### config.mk
export PLATFORM = asap7
export DESIGN_NAME = cmult_rr_scheduler_flat
export DESIGN_NICKNAME = d
export VERILOG_FILES = /design/src/rtl/cmult_rr_scheduler_if.sv /design/src/rtl/cmult_rr_scheduler.sv /design/src/flat_wrapper.sv
export SDC_FILE = /design/constraint.sdc
export NUM_CORES = 1
export LEC_CHECK = 0
export BUFFER_PORTS_ARGS = -buffer_cell BUFx2_ASAP7_75t_R
export CORE_UTILIZATION = 45
export CORNER = WC
export CTS_CLUSTER_SIZE = 20
export DETAILED_ROUTE_END_ITERATION = 12
export GPL_TIMING_DRIVEN = 0
export PLACE_DENSITY = 0.84
export SKIP_CTS_REPAIR_TIMING = 1
export SLEW_MARGIN = 10
export SYNTH_ARGS = -nofsm -noshare
export SYNTH_HDL_FRONTEND = slang
export SYNTH_SLANG_ARGS = --single-unit
### constraint.sdc
# times in ps, capacitances in fF
create_clock -name clk -period 670 [get_ports clk]
set_input_delay 100.5 -clock clk [delete_from_list [all_inputs] [get_ports clk]]
set_output_delay 100.5 -clock clk [all_outputs]
set_load 1 [all_outputs]
### src/rtl/cmult_rr_scheduler_if.sv
// Requester, multiplier and result signals of the shared complex-multiplier scheduler.
// The slave modport is the scheduler; the master modport is its environment.
interface cmult_rr_scheduler_if #(
  parameter int WIDTH_R_I = 16,
  parameter int NUM_REQ   = 3
);
  localparam int OPW  = 2 * WIDTH_R_I;
  localparam int ID_W = $clog2(NUM_REQ);

  logic [NUM_REQ-1:0]     req_valid;
  logic [NUM_REQ*OPW-1:0] req_a;
  logic [NUM_REQ*OPW-1:0] req_b;
  logic [NUM_REQ-1:0]     req_ready;
  logic [OPW-1:0]         mult_a;
  logic [OPW-1:0]         mult_b;
  logic                   mult_en;
  logic [2*OPW-1:0]       mult_out;
  logic                   res_valid;
  logic                   res_ready;
  logic [2*OPW-1:0]       res_data;
  logic [ID_W-1:0]        res_id;

  modport slave (
    input  req_valid, req_a, req_b, mult_out, res_ready,
    output req_ready, mult_a, mult_b, mult_en, res_valid, res_data, res_id
  );

  modport master (
    output req_valid, req_a, req_b, mult_out, res_ready,
    input  req_ready, mult_a, mult_b, mult_en, res_valid, res_data, res_id
  );
endinterface

### src/rtl/cmult_rr_scheduler.sv
// Round-robin scheduler sharing one combinational complex multiplier among NUM_REQ
// requesters, with bounded burst ownership and a one-entry registered result stage.
module cmult_rr_scheduler #(
  parameter int WIDTH_R_I = 16,
  parameter int NUM_REQ   = 3,
  parameter int MAX_BURST = 4
) (
  input  logic                clk,
  input  logic                rst,
  cmult_rr_scheduler_if.slave bus
);
  localparam int OPW   = 2 * WIDTH_R_I;
  localparam int ID_W  = $clog2(NUM_REQ);
  localparam int CNT_W = $clog2(MAX_BURST + 1);

  logic               owner_vld_r;
  logic [ID_W-1:0]    owner_r;
  logic [CNT_W-1:0]   burst_cnt_r;
  logic [ID_W-1:0]    rr_ptr_r;
  logic               res_valid_r;
  logic [2*OPW-1:0]   res_data_r;
  logic [ID_W-1:0]    res_id_r;

  logic               keep_owner_s;
  logic               release_s;
  logic               grant_vld_s;
  logic [ID_W-1:0]    grant_s;
  logic [ID_W-1:0]    start_s;
  logic               space_s;
  logic               accept_s;
  logic [CNT_W-1:0]   cnt_next_s;
  logic [NUM_REQ-1:0] ready_s;
  logic [OPW-1:0]     mult_a_s;
  logic [OPW-1:0]     mult_b_s;

  function automatic logic [ID_W-1:0] wrap_inc(input logic [ID_W-1:0] x);
    logic [ID_W-1:0] y;
    if (x == ID_W'(NUM_REQ - 1)) begin
      y = ID_W'(0);
    end else begin
      y = x + ID_W'(1);
    end
    return y;
  endfunction

  // Grant selection: a still-valid owner keeps the grant, otherwise search round-robin
  always_comb begin
    logic [ID_W-1:0] idx;
    logic            hit;
    idx          = ID_W'(0);
    hit          = 1'b0;
    keep_owner_s = owner_vld_r && bus.req_valid[owner_r];
    release_s    = owner_vld_r && !bus.req_valid[owner_r];
    start_s      = owner_vld_r ? wrap_inc(owner_r) : rr_ptr_r;
    grant_vld_s  = keep_owner_s;
    grant_s      = keep_owner_s ? owner_r : ID_W'(0);
    for (int k = 0; k < NUM_REQ; k++) begin
      idx         = ID_W'((int'(start_s) + k) % NUM_REQ);
      hit         = !grant_vld_s && bus.req_valid[idx];
      grant_s     = hit ? idx : grant_s;
      grant_vld_s = grant_vld_s | hit;
    end
  end

  // Handshake, multiplier operand drive and next burst count
  always_comb begin
    space_s    = !res_valid_r || bus.res_ready;
    accept_s   = grant_vld_s && space_s && !rst;
    ready_s    = {NUM_REQ{1'b0}};
    mult_a_s   = {OPW{1'b0}};
    mult_b_s   = {OPW{1'b0}};
    cnt_next_s = keep_owner_s ? (burst_cnt_r + CNT_W'(1)) : CNT_W'(1);
    if (accept_s) begin
      ready_s[grant_s] = 1'b1;
      mult_a_s         = bus.req_a[int'(grant_s)*OPW +: OPW];
      mult_b_s         = bus.req_b[int'(grant_s)*OPW +: OPW];
    end else begin
      ready_s  = {NUM_REQ{1'b0}};
      mult_a_s = {OPW{1'b0}};
      mult_b_s = {OPW{1'b0}};
    end
  end

  // Ownership, burst count and round-robin pointer; a stall leaves all three untouched
  always_ff @(posedge clk) begin
    if (rst) begin
      owner_vld_r <= 1'b0;
      owner_r     <= ID_W'(0);
      burst_cnt_r <= CNT_W'(0);
      rr_ptr_r    <= ID_W'(0);
    end else if (accept_s) begin
      owner_r     <= grant_s;
      burst_cnt_r <= cnt_next_s;
      if (cnt_next_s == CNT_W'(MAX_BURST)) begin
        owner_vld_r <= 1'b0;
        rr_ptr_r    <= wrap_inc(grant_s);
      end else begin
        owner_vld_r <= 1'b1;
        if (release_s) begin
          rr_ptr_r <= wrap_inc(owner_r);
        end
      end
    end else if (release_s) begin
      owner_vld_r <= 1'b0;
      rr_ptr_r    <= wrap_inc(owner_r);
    end
  end

  // One-entry result stage holding the product and the issuing requester
  always_ff @(posedge clk) begin
    if (rst) begin
      res_valid_r <= 1'b0;
      res_data_r  <= {(2*OPW){1'b0}};
      res_id_r    <= ID_W'(0);
    end else if (accept_s) begin
      res_valid_r <= 1'b1;
      res_data_r  <= bus.mult_out;
      res_id_r    <= grant_s;
    end else if (bus.res_ready) begin
      res_valid_r <= 1'b0;
    end
  end

  assign bus.req_ready = ready_s;
  assign bus.mult_a    = mult_a_s;
  assign bus.mult_b    = mult_b_s;
  assign bus.mult_en   = accept_s;
  assign bus.res_valid = res_valid_r;
  assign bus.res_data  = res_data_r;
  assign bus.res_id    = res_id_r;
endmodule

### src/flat_wrapper.sv
// flat-port wrapper written by rule: the top's interface ports become plain ports
module cmult_rr_scheduler_flat 
#(
  parameter int WIDTH_R_I = 16,
  parameter int NUM_REQ   = 3,
  parameter int MAX_BURST = 4
)
  (clk, rst, bus_req_valid, bus_req_a, bus_req_b, bus_mult_out, bus_res_ready, bus_req_ready, bus_mult_a, bus_mult_b, bus_mult_en, bus_res_valid, bus_res_data, bus_res_id);
  cmult_rr_scheduler_if #(.WIDTH_R_I(WIDTH_R_I), .NUM_REQ(NUM_REQ)) bus_i ();
  input  logic clk;
  input  logic rst;
  input wire logic [$bits(bus_i.req_valid)-1:0] bus_req_valid;
  input wire logic [$bits(bus_i.req_a)-1:0] bus_req_a;
  input wire logic [$bits(bus_i.req_b)-1:0] bus_req_b;
  input wire logic [$bits(bus_i.mult_out)-1:0] bus_mult_out;
  input wire logic [$bits(bus_i.res_ready)-1:0] bus_res_ready;
  output wire logic [$bits(bus_i.req_ready)-1:0] bus_req_ready;
  output wire logic [$bits(bus_i.mult_a)-1:0] bus_mult_a;
  output wire logic [$bits(bus_i.mult_b)-1:0] bus_mult_b;
  output wire logic [$bits(bus_i.mult_en)-1:0] bus_mult_en;
  output wire logic [$bits(bus_i.res_valid)-1:0] bus_res_valid;
  output wire logic [$bits(bus_i.res_data)-1:0] bus_res_data;
  output wire logic [$bits(bus_i.res_id)-1:0] bus_res_id;
  assign bus_i.req_valid = bus_req_valid;
  assign bus_i.req_a = bus_req_a;
  assign bus_i.req_b = bus_req_b;
  assign bus_i.mult_out = bus_mult_out;
  assign bus_i.res_ready = bus_res_ready;
  assign bus_req_ready = bus_i.req_ready;
  assign bus_mult_a = bus_i.mult_a;
  assign bus_mult_b = bus_i.mult_b;
  assign bus_mult_en = bus_i.mult_en;
  assign bus_res_valid = bus_i.res_valid;
  assign bus_res_data = bus_i.res_data;
  assign bus_res_id = bus_i.res_id;
  cmult_rr_scheduler #(.WIDTH_R_I(WIDTH_R_I), .NUM_REQ(NUM_REQ), .MAX_BURST(MAX_BURST)) u_core (.clk(clk), .rst(rst), .bus(bus_i));
endmodule
After elaboration in Yosys (flattened, before gate mapping)
Index checks and enable logic that the tools add are counted. Widths: inputs -> output; s select.

Shift operators: 2. Eq/ne operators: 3. $lt $le $gt $ge: 6. Add/sub/neg operators: 5. Multiplexer cells: 29. Reductions and logical operators: 17. Divide/modulo/power cells: 3. Bitwise gates (word level): 3.

Operator list (count): $shiftx 96x8->32 (2); $mod 32x3->32 const B (2); $mux 32 (2); $mod 3x3->32 const B (1); $mux 2 (10); $lt 2x3->1 const B (5); $mux 1 (10); $bmux 1 s2 (4); $logic_and 1x1->1 (8); $logic_not 1->1 (6); $mux 3 (2); $add 2x1->2 const B (2); $eq 2x2->1 const B (2); $reduce_bool 2->1 (2); $add 2x1->3 const B (1); $add 2x2->3 const B (1); $add 3x1->3 const B (1); $eq 3x3->1 const B (1); $or 1x1->1 (3); $demux 1 s2 (1); $ge 2x1->1 const B (1); $logic_or 1x1->1 (1).

Output and inout bits: 135. Bits in registers: 73. Bits of input ports: 262.

Logic depth before layout (Yosys ltp)
Gate-level depths: netlist of run 1.

Word-level depth: 19. Mapped depth: 10.

Worst setup path after synthesis of run 1
No wires, ideal clock.

Path kind: register to output. Start: reg u_core.owner_vld_r. End: out bus_mult_a[14]. Stages on the path, launching flop included: 10. Required time: 569.5 ps. Path slack: 60.6 ps. Arrival: 508.9 ps. Cells stage by stage: DFFHQNx1 AND2x2 AO22x2 OR4x1 AOI22x1 AO211x2 BUFx12f BUFx12f AND5x1 AO221x2.

Longest elaborated chain between the ends: 15. Elaborated cells between the ends (all ways): 30.

Ends and longest elaborated chain: start, declared (RTL line cmult_rr_scheduler.sv:16) `logic owner_vld_r;`; start signal, assigned (RTL line cmult_rr_scheduler.sv:87) `owner_vld_r <= 1'b0;`; start signal, assigned (RTL line cmult_rr_scheduler.sv:95) `owner_vld_r <= 1'b0;`; start signal, assigned (RTL line cmult_rr_scheduler.sv:98) `owner_vld_r <= 1'b1;`; parallel branches: the longest is 14 deep, another holds $mod 32x3->32; $mux 32 (*) (RTL line cmult_rr_scheduler.sv:73) `if (accept_s) begin`; end, declared (RTL line flat_wrapper.sv:18) `output wire logic [$bits(bus_i.mult_a)-1:0] bus_mult_a;`.

Every way passes the cells marked *. The select of a mux whose other input is x is not followed.

Worst setup path in the final report of run 1
Start: reg u_core.owner_vld_r. End: out bus_mult_a[0].

The elaborated chain is that of the path after synthesis.

==> run_results.csv, run 1 <==
group,metric,value,unit
detailed_routing,drt_pass1_iterations,4,
grt,track_usage,14.2,%
detailed_routing,num_vias,8696,
synthesis,syn_avg_cell_area,0.122,sq um
place,routabilityCongestion,0.643,
timing,max-slew-margin-rel,69.4,%
cts,clock_path_buffers,2,
grt,gr-total-overflow,0,
final_layout,utilization,73.0,%
final_layout,nets,1312,
timing,finalCriticalPeriod,760,ps
final_layout,n_antenna_cell,0,
detailed_routing,dr.first_iter.drc_count,318,
cts,numCtsBuffers,9,
cts,clk_pin_slew,34,ps
worst_setup_path,crit_required,570,ps
worst_setup_path,critPathMaxStageDelay,105,ps
worst_setup_path,endpoint_kind,"output pin",
place,post_dp_cell_area,107,sq um
final_layout,area_growth_syn_to_layout,58.2,%
worst_setup_path,critPathMaxFanout,7,
worst_setup_path,cp.arrival,659,ps
die,coreArea,164,sq um
timing,fin_crit_sh,113,%
final_layout,fill_cells,782,
run_status,failed_checks,"negative setup slack",
detailed_routing,wl_per_cell,2.54,microns
detailed_routing,viasPerCell,7.57,
worst_setup_path,crit_chain,"AND2x2, AO22x2, BUFx3, AOI211x1, AOI22x1, AOI22x1, BUFx6f, BUFx4f, AND4x1, AO221x1, BUFx2",
power_and_ir_drop,leakage,1660,nW
timing,hold_viol,0,
synthesis,synth-seq-cells,73,
grt,grt_pass1_wl,4060,microns
timing,setup_viol,66,
synthesis,syn_nets,883,
detailed_routing,m3_length,1280,microns
cts,clock-root-buffer,"BUFx4",
cts,clk_latency,90,ps
die,start_util,46.2,%
synthesis,async_reset_ff_share,0,%
final_layout,drive_above_1_share,65.0,%
detailed_routing,finalWirelength,2920,microns
power_and_ir_drop,power.density,3200,nW/um^2
timing,worst_slack,-89.7,ps
synthesis,ys_warn_count,1,
timing,rsz0062_at_grt,"yes",
place,hpwlAfterDp,2270,microns
cts,cts_tree,"built",
grt,grt_max_degree,13,
die,die_y,15.0,microns
timing,worstMarginPinSlew,97.9,ps
synthesis,ys_types,31,
synthesis,synthTopCellsByCount,"INVx1, DFFHQNx1, BUFx2, AO21x1, OA21x2",
die,die_width,15.0,microns
grt,grt_pass1_vias,7886,
synthesis,synth_area_leaders,"DFFHQNx1, AO221x2, AND5x1",
die,rows,47,
synthesis,netlist_area,75.6,sq um
detailed_routing,dr_wl_m4,546,microns
synthesis,synth_cells,621,
timing,hold_ws,34.9,ps
synthesis,synth_top_cell_by_area,"DFFHQNx1",
synthesis,synth_ff_type,"DFFHQNx1",
synthesis,ys_seq_area_share,28.2,%
worst_setup_path,worstSetupStartpointType,"flip-flop",
run_status,status,"finished, violations left",
cts,numClockSinks,73,
final_layout,multi_input_area,46.1,sq um
final_layout,stdcell_area,120,sq um
synthesis,yosys.area.top_type_share,28.2,%
detailed_routing,antenna_left,0,
place,port-buffer-count,396,
worst_setup_path,critical_path.slowest_cell,"DFFHQNx1",
timing,fmax,1320,MHz
timing,setup_tns,-5293,ps
timing,skew,4.60,ps
synthesis,yosysMostFrequentCell,"INVx1",
hold_path,hold_class,"in2reg",
die,io_pins,397,
die,dieArea,224,sq um
detailed_routing,wl_m2,842,microns
detailed_routing,drc_errors,0,
worst_setup_path,cp_common_cell,"AOI22x1",
cts,cts_htree_levels,3,
power_and_ir_drop,peakVddDrop,1.25,mV
final_layout,register_area,21.3,sq um
worst_setup_path,critPathKind,"reg2out",
flow_run,maxCapViolations,0,
timing,slew_violations,0,
placed cells by master, fill, tap and decap left out, types with 9 or more instances in the layout:
cell / instances
BUFx6f: 27
AND5x2: 17
AND4x1: 67
OA21x2: 68
DFFHQNx1: 73
INVx1: 74
BUFx12f: 18
AO221x2: 58
BUFx4: 9
NOR2x1: 9
BUFx3: 60
AND5x1: 47
BUFx2: 402
AO21x1: 68
where the power goes:
group / internal (mW) / leakage [nW] / total, mW / switching (mW)
Sequential: 0.116 / 219 / 0.120 / 0.00376
Combinational: 0.0954 / 1380 / 0.165 / 0.0683
Clock: 0.0629 / 52.6 / 0.0983 / 0.0354
Total: 0.274 / 1660 / 0.383 / 0.107
sequential cells by signal (all words and copies together) (netlist names):
name and flops:
u_core.rr_ptr_r 2, u_core.burst_cnt_r 3, u_core.owner_r 2, u_core.bus.res_data 64, u_core.owner_vld_r 1, u_core.bus.res_valid 1
area by class of cell:
type                            instances  area share [%]
Buffer                                 88            8.51
Clock buffer                           16            2.24
Inverter                               77            2.86
Multi-Input combinational cell        381            38.5
Sequential cell                        73            17.8
Tap cell                               94            2.29
Timing Repair Buffer                  420            27.8
metal layers:
layer / part of all wire [%] / global-route usage (%) / up-vias
M2: 29 / 25.9 / 4341
M5: 8.6 / 7.71 / 2
M1: - / - / 3259
M6: 0 / 0 / 0
M7: 0 / 0 / -
M4: 19 / 10.6 / 211
M3: 44 / 26.1 / 883
cells by family after synthesis:
family	after synthesis	share of synthesized area, %
buf+inv	167	15.2
simple gates	163	22.7
compound gates	218	33.9
flops	73	28.2
worst max-delay path, delay by kind of cell, from the launching register on:
family | cells | cell delay, ps
buffers and inverters | 4 | 160
and+or+nand+nor | 2 | 98
AOI/OAI and AO/OA | 5 | 201
DFF | 1 | 105
per-stage QoR:
stage	cells	worst slack (ps)	total power, mW
after global placement	1111	-9.56	0.269
after detailed placement	1111	-12.2	0.269
after global routing	1149	-110	0.393
after CTS	1127	-116	0.365
after floorplan	621	60.6	0.213
final	1149	-89.7	0.383
final timing paths:
kind | startpoint | cells past startpoint | slack, ps | end
max | u_core.owner_vld_r | 11 | -90 | bus_mult_a[0]
min | rst | 2 | 35 | u_core.burst_cnt_r[2]
max reg2reg | u_core.owner_vld_r | 10 | 148 | u_core.rr_ptr_r[0]
min reg2reg | u_core.burst_cnt_r[2] | 2 | 100 | u_core.burst_cnt_r[2]
Note: power is estimated with default switching activity, not from simulation.
==> run 2: changes to the inputs <==
Settings changed: SETUP_SLACK_MARGIN set to 30.0.
==> run 2 against run 1 <==
The flow still finishes with violations (negative setup slack). Non-clock buffer count unchanged. Clock skew increased by 0.24 ps. Global-route usage did not move. Critical path type unchanged. Via count rose by 0.34%. Core utilization did not move. Sequential share of layout area stayed put. Sequential cell count unchanged.
==> run_results.csv, run 2 (same netlist as run 1, synthesis figures left out) <==
group,metric,value,unit
hold_path,hold-path-endpoint,"u_core.burst_cnt_r[2]",
worst_setup_path,r2r_cells,10,
worst_setup_path,crit-reg2reg-launch,"u_core.owner_vld_r",
timing,rsz0062_at_grt,"yes",
final_layout,largest_reg_flops,64,
cts,cts_htree_levels,3,
grt,grt_pass1_wl,4060,microns
detailed_routing,wl_per_cell,2.54,microns
worst_setup_path,regToRegEndpoint,"u_core.rr_ptr_r[0]",
final_layout,nets,1312,
grt,grt_max_degree,13,
worst_setup_path,r2r_slack,149,ps
run_status,failed_checks,"negative setup slack",
detailed_routing,finalWirelength,2920,microns
timing,fmax,1320,MHz
grt,gr-total-overflow,0,
cts,clk_pin_slew,35,ps
worst_setup_path,cp.arrival,659,ps
grt,grt_pass1_vias,7886,
timing,hold_viol,0,
worst_setup_path,critPathMaxFanout,7,
timing,setup_tns,-5346,ps
detailed_routing,antenna_left,0,
timing,slew_violations,0,
detailed_routing,dr.first_iter.drc_count,318,
cts,numCtsBuffers,9,
final_layout,final_common_cell,"BUFx2",
power_and_ir_drop,peakVddDrop,1.25,mV
run_status,status,"finished, violations left",
cts,clk_latency,91,ps
hold_path,hold_class,"in2reg",
final_layout,stdcell_area,120,sq um
power_and_ir_drop,leakage,1660,nW
place,port-buffer-count,396,
timing,setup_viol,66,
worst_setup_path,critPathKind,"reg2out",
timing,worst_slack,-89.7,ps
hold_path,whs_path_depth,2,
worst_setup_path,critPathBufInv,4,
final_layout,drive_above_1_share,65.0,%
worst_setup_path,critical_path.slowest_cell,"DFFHQNx1",
die,dieArea,224,sq um
flow_run,maxCapViolations,0,
final_layout,final_cell_mix,"BUFx2, INVx1, DFFHQNx1, AO21x1, OA21x2",
cts,clock-root-buffer,"BUFx4",
worst_setup_path,crit_chain,"AND2x2, AO22x2, BUFx3, AOI211x1, AOI22x1, AOI22x1, BUFx6f, BUFx6f, AND5x1, AO221x2, BUFx3",
die,rows,47,
place,post_dp_cell_area,107,sq um
worst_setup_path,critPathMaxStageDelay,106,ps
place,routabilityCongestion,0.643,
worst_setup_path,endpoint_kind,"output pin",
detailed_routing,num_vias,8726,
cts,clock_path_buffers,2,
detailed_routing,drt_pass1_iterations,6,
hold_path,hp-start,"rst",
place,dp.cells,1111,
worst_setup_path,cpLargestDelayFamily,"compound AO/OA/AOI/OAI gates",
final_layout,n_antenna_cell,0,
cts,numClockSinks,73,
power_and_ir_drop,power.density,3210,nW/um^2
timing,max-slew-margin-rel,69.4,%
grt,track_usage,14.2,%
detailed_routing,viasPerCell,7.59,
final_layout,fill_cells,782,
die,die_y,15.0,microns
final_layout,area_growth_syn_to_layout,58.2,%
die,coreArea,164,sq um
die,die_width,15.0,microns
timing,skew,4.84,ps
die,start_util,46.2,%
worst_setup_path,worstSetupStartpointType,"flip-flop",
die,io_pins,397,
timing,finalCriticalPeriod,760,ps
detailed_routing,drc_errors,0,
final_layout,instances_no_fill,1149,
worst_setup_path,crit_required,570,ps
cts,cts_tree,"built",
place,hpwlAfterDp,2270,microns
timing,fin_crit_sh,113,%
timing,worstMarginPinSlew,98.0,ps
-- run 2: cell counts in the layout (fill, tap and decap cells not counted) --
Identical to the previous run, type by type.
-- run 2: per-stage QoR --
step	hold slack (ps)	setup WS, ps	utilization, %	power, mW
global route	31.6	-110	73.0	0.393
finish	34.4	-89.7	73.0	0.383
detailed placement	98.6	-12.2	65.5	0.269
floorplan	91.8	60.6	-	0.213
global placement	96.4	-9.56	65.5	0.269
CTS	33.7	-116	67.1	0.365
-- run 2: report_power, final --
part           total, mW  internal [mW]  switching (mW)
clock             0.0985         0.0629          0.0356
sequential         0.120          0.116         0.00376
combinational      0.165         0.0954          0.0683
-- run 2: metal layers --
| layer | wire length, microns | global-route usage (%) |
|---|---|---|
| M7 | 0 | 0 |
| M6 | 0 | 0 |
| M5 | 251 | 7.71 |
| M4 | 551 | 10.6 |
| M3 | 1280 | 26.1 |
| M2 | 838 | 25.9 |
-- run 2: final cells by class --
class	instances	area, sq um	share of cell area, %
buffer	88	10.2	8.51
tap	94	2.74	2.29
timing repair buffer	420	33.2	27.8
sequential	73	21.3	17.8
multi-input combinational	381	46.1	38.5
inverter	77	3.43	2.86
clock buffer	16	2.68	2.24
-- run 2: worst register-to-register path, stage delays in order, from the launching register on --
cell and delay [ps]:
DFFHQNx1 106, AND2x2 49, AO22x2 47, BUFx3 32
AOI211x1 24, AOI22x1 30, AOI22x1 59, BUFx6f 60
BUFx12f 39, AO32x1 36, BUFx2 27
-- run 2: worst max path at each step --
| stage | startpoint | end | slack (ps) | cells after the start |
|---|---|---|---|---|
| finish | u_core.owner_vld_r | bus_mult_b[5] | -90 | 11 |
| global route | u_core.owner_vld_r | bus_mult_b[20] | -110 | 11 |
| CTS | u_core.owner_vld_r | bus_mult_b[29] | -116 | 10 |
| detailed placement | u_core.owner_vld_r | bus_mult_b[29] | -12 | 10 |
| global placement | bus_req_valid[1] | bus_mult_b[29] | -10 | 11 |
| floorplan | u_core.owner_vld_r | bus_mult_a[14] | 61 | 9 |
